--- src/rtl/serial_cmp_ge.sv ---
// Digit-serial MSB-first unsigned comparator: reports A >= B and A == B,
// examining one digit per cycle and stopping at the first differing digit.
module serial_cmp_ge #(
    parameter int width = 8,
    parameter int digit = 2,
    parameter int speed = 1
) (
    input  logic             CLK,
    input  logic             RST,
    input  logic             InValid,
    output logic             InReady,
    input  logic [width-1:0] A,
    input  logic [width-1:0] B,
    output logic             OutValid,
    input  logic             OutReady,
    output logic             GE,
    output logic             EQ
);

    localparam int D    = (width + digit - 1) / digit;
    localparam int PW   = D * digit;
    localparam int IW   = (D > 1) ? $clog2(D) : 1;
    localparam int FAST = 1;

    typedef enum logic [1:0] {IDLE, CMP, DONE} state_t;

    state_t           state;
    logic [IW-1:0]    idx;
    logic [PW-1:0]    a_r;
    logic [PW-1:0]    b_r;
    logic [digit-1:0] ad;
    logic [digit-1:0] bd;
    logic             ge_d;
    logic             eq_d;

    function automatic logic [digit-1:0] pick(input logic [PW-1:0] v, input logic [IW-1:0] i);
        return digit'(v >> (int'(i) * digit));
    endfunction

    // The small variant resolves the digit LSB-first as a ripple chain.
    function automatic logic digit_ge(input logic [digit-1:0] x, input logic [digit-1:0] y);
        logic g;
        if (speed == FAST) begin
            g = (x >= y);
        end else begin
            g = 1'b1;
            for (int k = 0; k < digit; k++)
                g = (x[k] & ~y[k]) | (~(x[k] ^ y[k]) & g);
        end
        return g;
    endfunction

    assign ad       = pick(a_r, idx);
    assign bd       = pick(b_r, idx);
    assign ge_d     = digit_ge(ad, bd);
    assign eq_d     = (ad == bd);
    assign InReady  = (state == IDLE);
    assign OutValid = (state == DONE);

    // Operands are data only: captured on accept, never reset.
    always_ff @(posedge CLK) begin
        if (state == IDLE && InValid) begin
            a_r <= PW'(A);
            b_r <= PW'(B);
        end
    end

    always_ff @(posedge CLK) begin
        if (RST) begin
            state <= IDLE;
            idx   <= '0;
            GE    <= 1'b0;
            EQ    <= 1'b0;
        end else begin
            case (state)
                IDLE: begin
                    if (InValid) begin
                        idx   <= IW'(D - 1);
                        state <= CMP;
                    end
                end
                CMP: begin
                    if (!eq_d) begin
                        GE    <= ge_d;
                        EQ    <= 1'b0;
                        state <= DONE;
                    end else if (idx == '0) begin
                        GE    <= 1'b1;
                        EQ    <= 1'b1;
                        state <= DONE;
                    end else begin
                        idx <= idx - 1'b1;
                    end
                end
                DONE: begin
                    if (OutReady)
                        state <= IDLE;
                end
                default: state <= IDLE;
            endcase
        end
    end

endmodule
--- config.mk ---
export PLATFORM = asap7
export DESIGN_NAME = serial_cmp_ge
export DESIGN_NICKNAME = d
export VERILOG_FILES = /design/src/rtl/serial_cmp_ge.sv
export SDC_FILE = /design/constraint.sdc
export NUM_CORES = 1
export LEC_CHECK = 0
export BUFFER_PORTS_ARGS = -buffer_cell BUFx2_ASAP7_75t_R
export CORE_ASPECT_RATIO = 1.4
export CORE_MARGIN = 0.5
export CORE_UTILIZATION = 54
export CORNER = TC
export CTS_CLUSTER_SIZE = 16
export DETAILED_ROUTE_END_ITERATION = 6
export PLACE_DENSITY = 0.85
export SLEW_MARGIN = 20
export SYNTH_ARGS = -nofsm -noshare
export SYNTH_HDL_FRONTEND = slang
export SYNTH_SLANG_ARGS = --single-unit
--- constraint.sdc ---
# times in ps, capacitances in fF
create_clock -name CLK -period 400 [get_ports CLK]
set_input_delay 120 -clock CLK [delete_from_list [all_inputs] [get_ports CLK]]
set_output_delay 120 -clock CLK [all_outputs]
set_load 1 [all_outputs]
==> results by group, run 1 <==
STA
  – Max Fclk: between 2000 and 3000 MHz
  – Unrepaired setup endpoints after global routing: no
  – Setup violators final: 0
  – Slew headroom: 0.7489
  – Max-slew violations: 0
  – Setup TNS: 0 ps
  – Tightest Pin Transition: around 80 ps
  – Worst Skew: roughly 5.4 ps
  – Period utilisation layout: 0.8351
  – Final hold violations: 0
  – Minimum clock period: approximately 330 ps

Die
  – Die W: about 5.6 um
  – Std cell rows: 23
  – Area of the core: ~28 um^2
  – Starting Density: 0.5652
  – Die area: 41.50 um^2
  – I/O pin cnt: 24
  – Die Ht: 7.425 um

Logic synthesis
  – Adder and majority cell fraction of the synthesized area: 0.008242
  – Synth cell types: 24
  – Mean Syn Cell Area: 0.1338 um^2
  – Yosys reg bits: 22
  – XOR/XNOR Fraction of Synth Area: 0.01007
  – Post-Synthesis Cells: about 120
  – YS warnings: 1
  – Sequential area share after synthesis: 0.4029
  – Post-synthesis net count: approximately 140
  – Post-Syn Area: ~16 um^2
  – Area fraction in compound gates after synthesis: 0.2875
  – Simple-gate share of the synthesized area: 0.2353
  – Largest family of logic cells by synthesized area: compound AO/OA/AOI/OAI gates

Route
  – Final wirelength: 232 um
  – Drt wl/cell: about 1.2 um
  – Vias per std cell: between 5 and 6
  – DRT Pass-1 Iters: 2
  – 1st-iter DRT viols: 14
  – DRT antenna net count: 0
  – Via count: between 1000 and 1500
  – # DRC: 0

Clock network
  – CTS Hold Bufs: 0
  – CTS Buf Count: 3
  – Worst-Skew Late Latency: 50 ps
  – Worst-path clk slew: 40 ps
  – CTS tree: done
  – Post-cts sizing count: 0
  – CTS Buffer Depth: 2
  – Clk sinks: 22
  – CTS root buf: BUFx2
  – H-tree Lvls: 1
  – Post-CTS setup buffers: 0

Status
  – Outcome: completed

Power
  – Pwr Density: 10500 nW/um^2
  – Max IR drop VDD: 0.006219 V
  – Lkg Pwr: between 10 and 15 nW

Worst setup path
  – Crit path launch type: register
  – Crit path kind: reg2reg
  – Critical Path RT: 451 ps
  – Crit end category: register
  – Data arrival, critical path: a little under 400 ps
  – CP max FO: 14
  – R2R Setup Slk: ~66 ps

Cells and area
  – Most frequent cells in the layout: BUFx2, DFFHQNx1, AO21x1
  – Nets@finish: around 170
  – Finished layout cell area: 19.04 um^2
  – Most common cell after layout, fill and taps aside: BUFx2
  – Share of layout cells above drive strength 1: 0.4375
  – Ant diodes: 0
  – Layout Cells excl Fill: 190
  – Area Overhead vs Synth: 19.60%

GRT
  – Largest net degree at the start of global routing: 28
  – First-pass GRT wire length: just under 400 um
  – Vias in the first global route: 1041
  – GRT Overall Usage: 0.07718
  – Global route overflow: 0

Placed design
  – HPWL after DPL: between 150 and 200 um
  – RD Place Congestion: ~0.48
  – Dpl cell area: around 19 um^2
  – IO buf count: 23
  – Post-Place Cells: 186

Run
  – Count of max-cap constraint violations: 0

Hold path
  – Hold Crit Class: reg2reg
-- per-layer routing --
layer,up-vias,GRT usage,wire (um)
M1,456,-,-
M2,550,0.1542,83
M3,41,0.1569,122
M4,16,0.01969,12
M5,0,0.04467,13
M6,0,0,0
M7,-,0,0
-- sequential cells by signal, summed over array words and instances (netlist names) --
signal	cells
a_r	8
b_r	8
idx	2
state	2
EQ	1
GE	1
-- final cells by class --
class | count | area (um^2)
flip-flops and latches | 22 | 6.415
multi-input cells | 81 | 8.617
clock inverters | 1 | 0.07290
clock buffers | 3 | 0.2187
well taps | 46 | 1.341
fillers | 153 | 9.127
repair buffers | 25 | 1.852
inverters | 12 | 0.5249
-- synthesized netlist by cell type, drive strengths merged --
master | number | area share
AND2 | 12 | 0.070
AND3 | 2 | 0.011
AO21 | 17 | 0.093
AO211 | 4 | 0.059
AOI21 | 2 | 0.015
AOI211 | 2 | 0.022
BUF | 4 | 0.023
DFFHQN | 22 | 0.40
INV | 12 | 0.033
MAJ | 1 | 0.0082
NAND2 | 6 | 0.033
NOR2 | 14 | 0.077
OA21 | 4 | 0.026
OA211 | 7 | 0.051
OA221 | 1 | 0.015
OAI21 | 1 | 0.0073
OR2 | 2 | 0.011
OR3 | 2 | 0.011
OR4 | 1 | 0.0073
OR5 | 2 | 0.016
XNOR2 | 1 | 0.010
-- critical path, cell delays in order, from the launching register on --
cell and delay (ps):
DFFHQNx1 55, BUFx3 32, INVx1 37, AO211x2 38, AOI211x1 27, OR4x2 61, OR5x1 48, OA211x2 36
-- per-stage QoR --
stage	hold slack [ps]	util	worst slack (ps)	power [mW]
after floorplan	63.64	-	86.74	0.1631
after global placement	66.24	0.6656	74.57	0.1720
after detailed placement	66.34	0.6656	69.10	0.1734
after CTS	64.96	0.6760	67.84	0.2003
after global routing	67.50	0.6760	60.55	0.2063
final	64.88	0.6760	65.97	0.2000
-- path summary, 6_finish.rpt --
check,depth (start not counted),start,end
setup / recovery,7,idx[0],idx[1]
hold / removal,2,a_r[7],a_r[7]
setup reg to reg,7,idx[0],idx[1]
hold reg to reg,2,a_r[7],a_r[7]
-- power breakdown --
| part | internal (mW) | leakage (nW) | total, mW | switching, mW |
|---|---|---|---|---|
| sequential | 0.0851 | 5.03 | 0.0944 | 0.00931 |
| clock | 0.00885 | 0.281 | 0.0295 | 0.0207 |
| combinational | 0.0407 | 9.05 | 0.0761 | 0.0353 |
| total | 0.135 | 14.4 | 0.200 | 0.0653 |
-- cells by family (layout without fill, tap and decap cells) --
family                     count (synthesis)  count (layout)
AOI/OAI and AO/OA                         38              38
adders and majority gates                  1               1
DFF                                       22              22
xor gates and xnor gates                   1               1
and+or+nand+nor                           41              41
buffers and inverters                     16              41
(Power assumes the default switching activity.)
==> run 2: changes to the inputs <==
Settings changed: ABC_AREA from default to 1, CORE_UTILIZATION 54 to 50, PLACE_DENSITY 0.85 to 0.83.
Clock period 400 ps to 290 ps, I/O delays scaled along.
==> run 2 against run 1 <==
Net effect:
- largest cell class unchanged
- global-route usage shrank 1.0 points
- register-to-register slack got worse by 56 ps
- utilization down 7.3 points
- combinational power increased by 130%
- maximum frequency increased by 19%
- die area is 16% higher
- synthesized area is 9.8% higher
- first-iteration DRC count grew 86%
- worst hold slack got worse by 12 ps
- design area grew 5.0%
- critical path depth up 3
- power is 89% higher
==> results by group, run 2 <==
Logic synthesis
  – Top-count cell post-synth: NOR2x1
  – XOR/XNOR Fraction of Synth Area: 0.01835
  – Sequential area share after synthesis: 0.3670
  – Synth area leader: DFFHQNx1
  – Area fraction in compound gates after synthesis: 0.2085
  – Largest cells by area after synthesis: DFFHQNx1, NOR2x1, AO21x1
  – Largest family of logic cells by synthesized area: simple AND/OR/NAND/NOR gates
  – Post-Synthesis Cells: 133
  – Top-area cell type share of the netlist area: 0.3670
  – YS warnings: 1
  – Commonest cells in the synthesized netlist: NOR2x1, DFFHQNx1, AO21x1
  – Post-synthesis net count: between 150 and 200
  – Adder and majority cell fraction of the synthesized area: 0
  – Simple-gate share of the synthesized area: 0.3003
  – Yosys reg bits: 22
  – Most used DFF post-synth: DFFHQNx1
  – Post-Syn Area: 17.48 um^2
  – Synth cell types: 22
  – Mean Syn Cell Area: roughly 0.13 um^2
  – Asr flop ratio synth: 0

Power
  – Max IR drop VDD: approximately 0.0064 V
  – Total power: around 380 uW
  – Pwr Density: 18930 nW/um^2
  – Lkg Pwr: around 15 nW

Clock network
  – CTS Buf Count: 3
  – H-tree Lvls: 1
  – Post-CTS setup buffers: 0
  – CTS root buf: BUFx2
  – Worst-path clk slew: 37 ps
  – Clk sinks: 22
  – CTS tree: done
  – Worst-Skew Late Latency: 48 ps
  – CTS Hold Bufs: 0
  – Post-cts sizing count: 0
  – CTS Buffer Depth: 2

Worst setup path
  – Crit path kind: reg2reg
  – CP max FO: 11
  – Crit end category: register
  – Max incr delay on CP: ~60 ps
  – RR Endpoint: idx[0]
  – Crit path launch type: register
  – Critical Path RT: ~330 ps
  – CP max stage cell: DFFHQNx1
  – Reg2reg path depth: 10
  – Data arrival, critical path: 317 ps
  – R2R Setup Slk: about 10 ps
  – Reg2reg start: idx[0]
  – Crit-path cells: BUFx6f -> INVx8 -> NOR2x2 -> OAI21x1 -> NAND2x1 -> XOR2x2 -> NOR2x1 -> AOI21x1 -> NAND2x1 -> AOI21x1

Route
  – Vias per std cell: roughly 5.1
  – DRT antenna net count: 0
  – DRT Pass-1 Iters: 2
  – Final wirelength: about 240 um
  – Drt wl/cell: approximately 1.2 um
  – Via count: ~1000
  – # DRC: 0
  – 1st-iter DRT viols: 26

Placed design
  – IO buf count: 23
  – HPWL after DPL: 196 um
  – RD Place Congestion: 0.4815

STA
  – Worst Skew: about 5.1 ps
  – Minimum clock period: 279.9 ps
  – Tightest Pin Transition: between 70 and 80 ps
  – Max Fclk: roughly 3600 MHz
  – Setup violators final: 0
  – Slew headroom: 0.7809
  – Setup TNS: 0 ps
  – Max-slew violations: 0
  – Final hold violations: 0
  – Unrepaired setup endpoints after global routing: no
  – Period utilisation layout: 0.9652

Die
  – Std cell rows: 25
  – Starting Density: 0.5270
  – Die W: ~6.0 um
  – Die Ht: between 7 and 8 um
  – Die area: 47.95 um^2
  – Area of the core: approximately 33 um^2
  – I/O pin cnt: 24

Cells and area
  – Most frequent cells in the layout: NOR2x1, BUFx2, DFFHQNx1
  – Most common cell after layout, fill and taps aside: NOR2x1
  – Ant diodes: 0
  – Share of layout cells above drive strength 1: 0.2645
  – Biggest regs: a_r (8), b_r (8)
  – Area Overhead vs Synth: 14.35%
  – Nets@finish: roughly 180
  – Fillcell total: between 150 and 200

Hold path
  – Hold Crit Class: in2reg
  – Hold path start: A[7]
  – WHS Path Cells: 2
  – Hold Path Sink: a_r[7]

GRT
  – Largest net degree at the start of global routing: 23
  – Vias in the first global route: 1082
  – First-pass GRT wire length: between 400 and 500 um
  – Global route overflow: 0
  – GRT Overall Usage: 0.06707

Status
  – Outcome: completed

Run
  – Count of max-cap constraint violations: 0
[run 2: changes by cell type in the layout (fill, tap and decap cells not counted), sizes merged, moves of 4 or more]
cell | before | now
AOI21 | 2 | 8
NOR2 | 14 | 30
OA211 | 7 | 0
AO211 | 4 | 0
OAI21 | 1 | 9
NAND2 | 6 | 17
OA21 | 4 | 0
AND2 | 12 | 2
[run 2: worst max-delay path: cells and delay by family (launching register included)]
kind / cells / cell delay (ps)
AO/OA/AOI/OAI: 3 / 52
XOR/XNOR: 1 / 45
buffers and inverters: 2 / 47
flip-flops: 1 / 60
AND/OR/NAND/NOR: 4 / 58
[run 2: cell families after synthesis]
group           count (synthesis)
compound gates                 35
xor+xnor                        2
simple gates                   55
buf+inv                        19
flops                          22
[run 2: routing by layer]
metal  track usage  routed length (um)  vias up
M5         0.03368                  12        0
M7               0                   0        -
M3          0.1449                 128       36
M2          0.1269                  83      528
M6               0                   0        0
M4         0.01622                  12       14
M1               -                   -      466
[run 2: area by class of cell]
type	count	area, um^2	share of cell area
multi-input cells	92	9.215	0.4610
flip-flops and latches	22	6.415	0.3209
repair buffers	27	2.085	0.1043
well taps	50	1.458	0.07294
inverters	11	0.5978	0.02991
clock buffers	3	0.2187	0.01094
[run 2: how the worst max path moves through the flow]
stage          cells after the start      to   start  slack, ps
2_1_floorplan                     11  idx[0]  idx[0]         13
3_3_place_gp                      10  idx[1]  idx[0]         21
3_5_place_dp                      10  idx[0]  idx[0]         14
4_1_cts                           10  idx[0]  idx[0]         14
5_1_grt                           10  idx[0]  idx[0]        0.3
6_report                          10  idx[0]  idx[0]         10
[run 2: stage by stage]
stage          setup WS, ps  hold slack [ps]  instance area (um^2)  cells  utilization
2_1_floorplan         13.28            56.41                 17.48    133            -
4_1_cts               13.62            53.77                 19.99    205       0.6026
3_5_place_dp          13.66            59.26                 19.77    202       0.5960
3_3_place_gp          21.21            58.43                 19.77    202       0.5960
5_1_grt              0.3395            52.33                 19.99    205       0.6026
6_report              10.09            52.85                 19.99    205       0.6026
[run 2: report_power, final]
group | total (mW) | switching, mW | leakage, nW | internal [mW]
Combinational | 0.178 | 0.100 | 9.84 | 0.0777
Sequential | 0.164 | 0.0253 | 5.02 | 0.139
Clock | 0.0365 | 0.0256 | 0.205 | 0.0109
==> run 3: changes to the inputs <==
Settings changed: SETUP_SLACK_MARGIN from default to 50.0.
==> run 3 against run 2 <==
Net effect:
- first-iteration DRC count shrank 27%
- worst hold slack gained 0.12 ps
- design area grew 5.4%
- largest cell class unchanged
- setup slack gained 4.3 ps
- non-clock buffer count grew 9
- utilization grew 3.3 points
- die area is the same
- sequential share of layout area shrank 1.6 points
- global-route usage grew 0.91 points
- critical path depth shrank 1
- combinational power grew 14%
- routed wire length grew 13%
==> results by group, run 3 (synthesized netlist as in run 2, its figures left out) <==
Status
  – Outcome: completed

GRT
  – Global route overflow: 0
  – GRT Overall Usage: 0.07620
  – Largest net degree at the start of global routing: 23
  – Vias in the first global route: 1160
  – First-pass GRT wire length: about 460 um

Cells and area
  – Finished layout cell area: 21.07 um^2
  – Layout Cells excl Fill: 216
  – Most frequent cells in the layout: NOR2x1, BUFx2, DFFHQNx1
  – Most common cell after layout, fill and taps aside: NOR2x1
  – Fillcell total: roughly 180
  – Biggest regs: a_r (8), b_r (8)
  – Share of layout cells above drive strength 1: 0.3133
  – Area Overhead vs Synth: 20.52%
  – Ant diodes: 0
  – Post-layout util: 0.6352
  – Nets@finish: roughly 190

STA
  – Setup TNS: 0 ps
  – Period utilisation layout: 0.9503
  – Tightest Pin Transition: roughly 70 ps
  – Max Fclk: approximately 3600 MHz
  – Unrepaired setup endpoints after global routing: yes
  – Minimum clock period: approximately 280 ps
  – Worst Skew: ~5.2 ps
  – Slew headroom: 0.7820
  – Max-slew violations: 0
  – Setup violators final: 0
  – Post-layout worst setup margin: 14.43 ps
  – Final hold violations: 0
  – Fin Hold WS: about 53 ps

Die
  – Starting Density: 0.5270
  – Die area: 47.95 um^2
  – Die W: around 6 um
  – Die Ht: roughly 8 um
  – I/O pin cnt: 24
  – Area of the core: 33.17 um^2
  – Std cell rows: 25

Power
  – Total power: around 400 uW
  – Sequential power share: 0.400
  – Logic pwr share: 0.494
  – Pwr Density: 19490 nW/um^2
  – Lkg Pwr: roughly 17 nW
  – Sw power: about 160 uW
  – Max IR drop VDD: about 0.0068 V
  – P_int: between 200 and 300 uW
  – Sw Ratio: 0.3905
  – Clock power share: 0.106

Clock network
  – CTS root buf: BUFx2
  – Clk sinks: 22
  – CTS Buf Count: 3
  – CTS Buffer Depth: 2
  – Worst-Skew Late Latency: 48 ps
  – CTS tree: done
  – CTS Hold Bufs: 0
  – Worst-path clk slew: 38 ps
  – H-tree Lvls: 1

Placed design
  – Setup Slack @ Placement: approximately 13 ps
  – Post-Place Cells: around 200
  – Dpl cell area: roughly 20 um^2
  – HPWL after DPL: 205.7 um
  – IO buf count: 23
  – RD Place Congestion: just under 0.5

Worst setup path
  – Crit path kind: reg2reg
  – Crit-path cells: BUFx2 -> NOR2x1 -> OAI21x1 -> NAND2x2 -> XOR2x2 -> NOR2x1 -> AOI21x1 -> NAND2x1 -> AOI21x1
  – Crit path launch type: register
  – Max incr delay on CP: ~65 ps
  – CP max stage cell: DFFHQNx1
  – Critical Path RT: approximately 330 ps
  – Data arrival, critical path: 312 ps
  – Crit end category: register
  – R2R Setup Slk: between 10 and 15 ps
  – CP max FO: 5

Route
  – DRT Pass-1 Iters: 3
  – # DRC: 0
  – DRT antenna net count: 0
  – 1st-iter DRT viols: 19
  – Vias per std cell: 5.106
  – Via count: 1103
  – Final wirelength: roughly 270 um
  – Drt wl/cell: 1.241 um

Run
  – Count of max-cap constraint violations: 0

Hold path
  – Hold Crit Class: in2reg
-- run 3: cell count changes in the layout (fill, tap and decap cells not counted), sizes merged --
cell | before | now
INV | 11 | 12
BUF | 30 | 40
-- run 3: final cells by class --
type	instances	area, um^2	area share
Clock buffer	4	0.3353	0.01592
Inverter	11	0.5978	0.02837
Multi-Input combinational cell	92	9.215	0.4374
Sequential cell	22	6.415	0.3045
Tap cell	50	1.458	0.06920
Timing Repair Buffer	36	2.931	0.1391
Timing Repair inverter	1	0.1166	0.005536
-- run 3: timing repair --
| action | in CTS | in global routing |
|---|---|---|
| gates cloned | 2 | 0 |
| setup buffers | 5 | 3 |
| gates resized for setup | 4 | 0 |
| endpoints found under the setup margin | 8 | 8 |
| hold endpoints to repair | 0 | 0 |
| pin swaps | 8 | 0 |
-- run 3: critical path: cells and delay by family (launching register included) --
family,cells,cell delay (ps)
XOR/XNOR,1,42
AND/OR/NAND/NOR,4,63
AO/OA/AOI/OAI,3,58
flip-flops,1,65
buffers and inverters,1,35
-- run 3: routing by layer --
metal,up-vias,global-route usage,wire length (um)
M7,-,0,0
M6,0,0,0
M5,0,0.02850,9
M4,11,0.01892,14
M3,42,0.1760,155
M2,563,0.1383,88
M1,487,-,-
-- run 3: final timing paths --
kind | start | to | cells after the start
worst max-delay path | idx[0] | idx[0] | 9
worst min register to register | EQ | EQ | 1
worst max register to register | idx[0] | idx[0] | 9
worst min-delay path | B[6] | b_r[6] | 2
-- run 3: power by group through the flow --
stage,clock network [mW],registers (mW),logic [mW]
after floorplan,0,0.166,0.171
after global placement,0,0.169,0.175
after detailed placement,0,0.169,0.181
after CTS,0.0446,0.165,0.197
after global routing,0.0472,0.166,0.212
final,0.0434,0.164,0.203
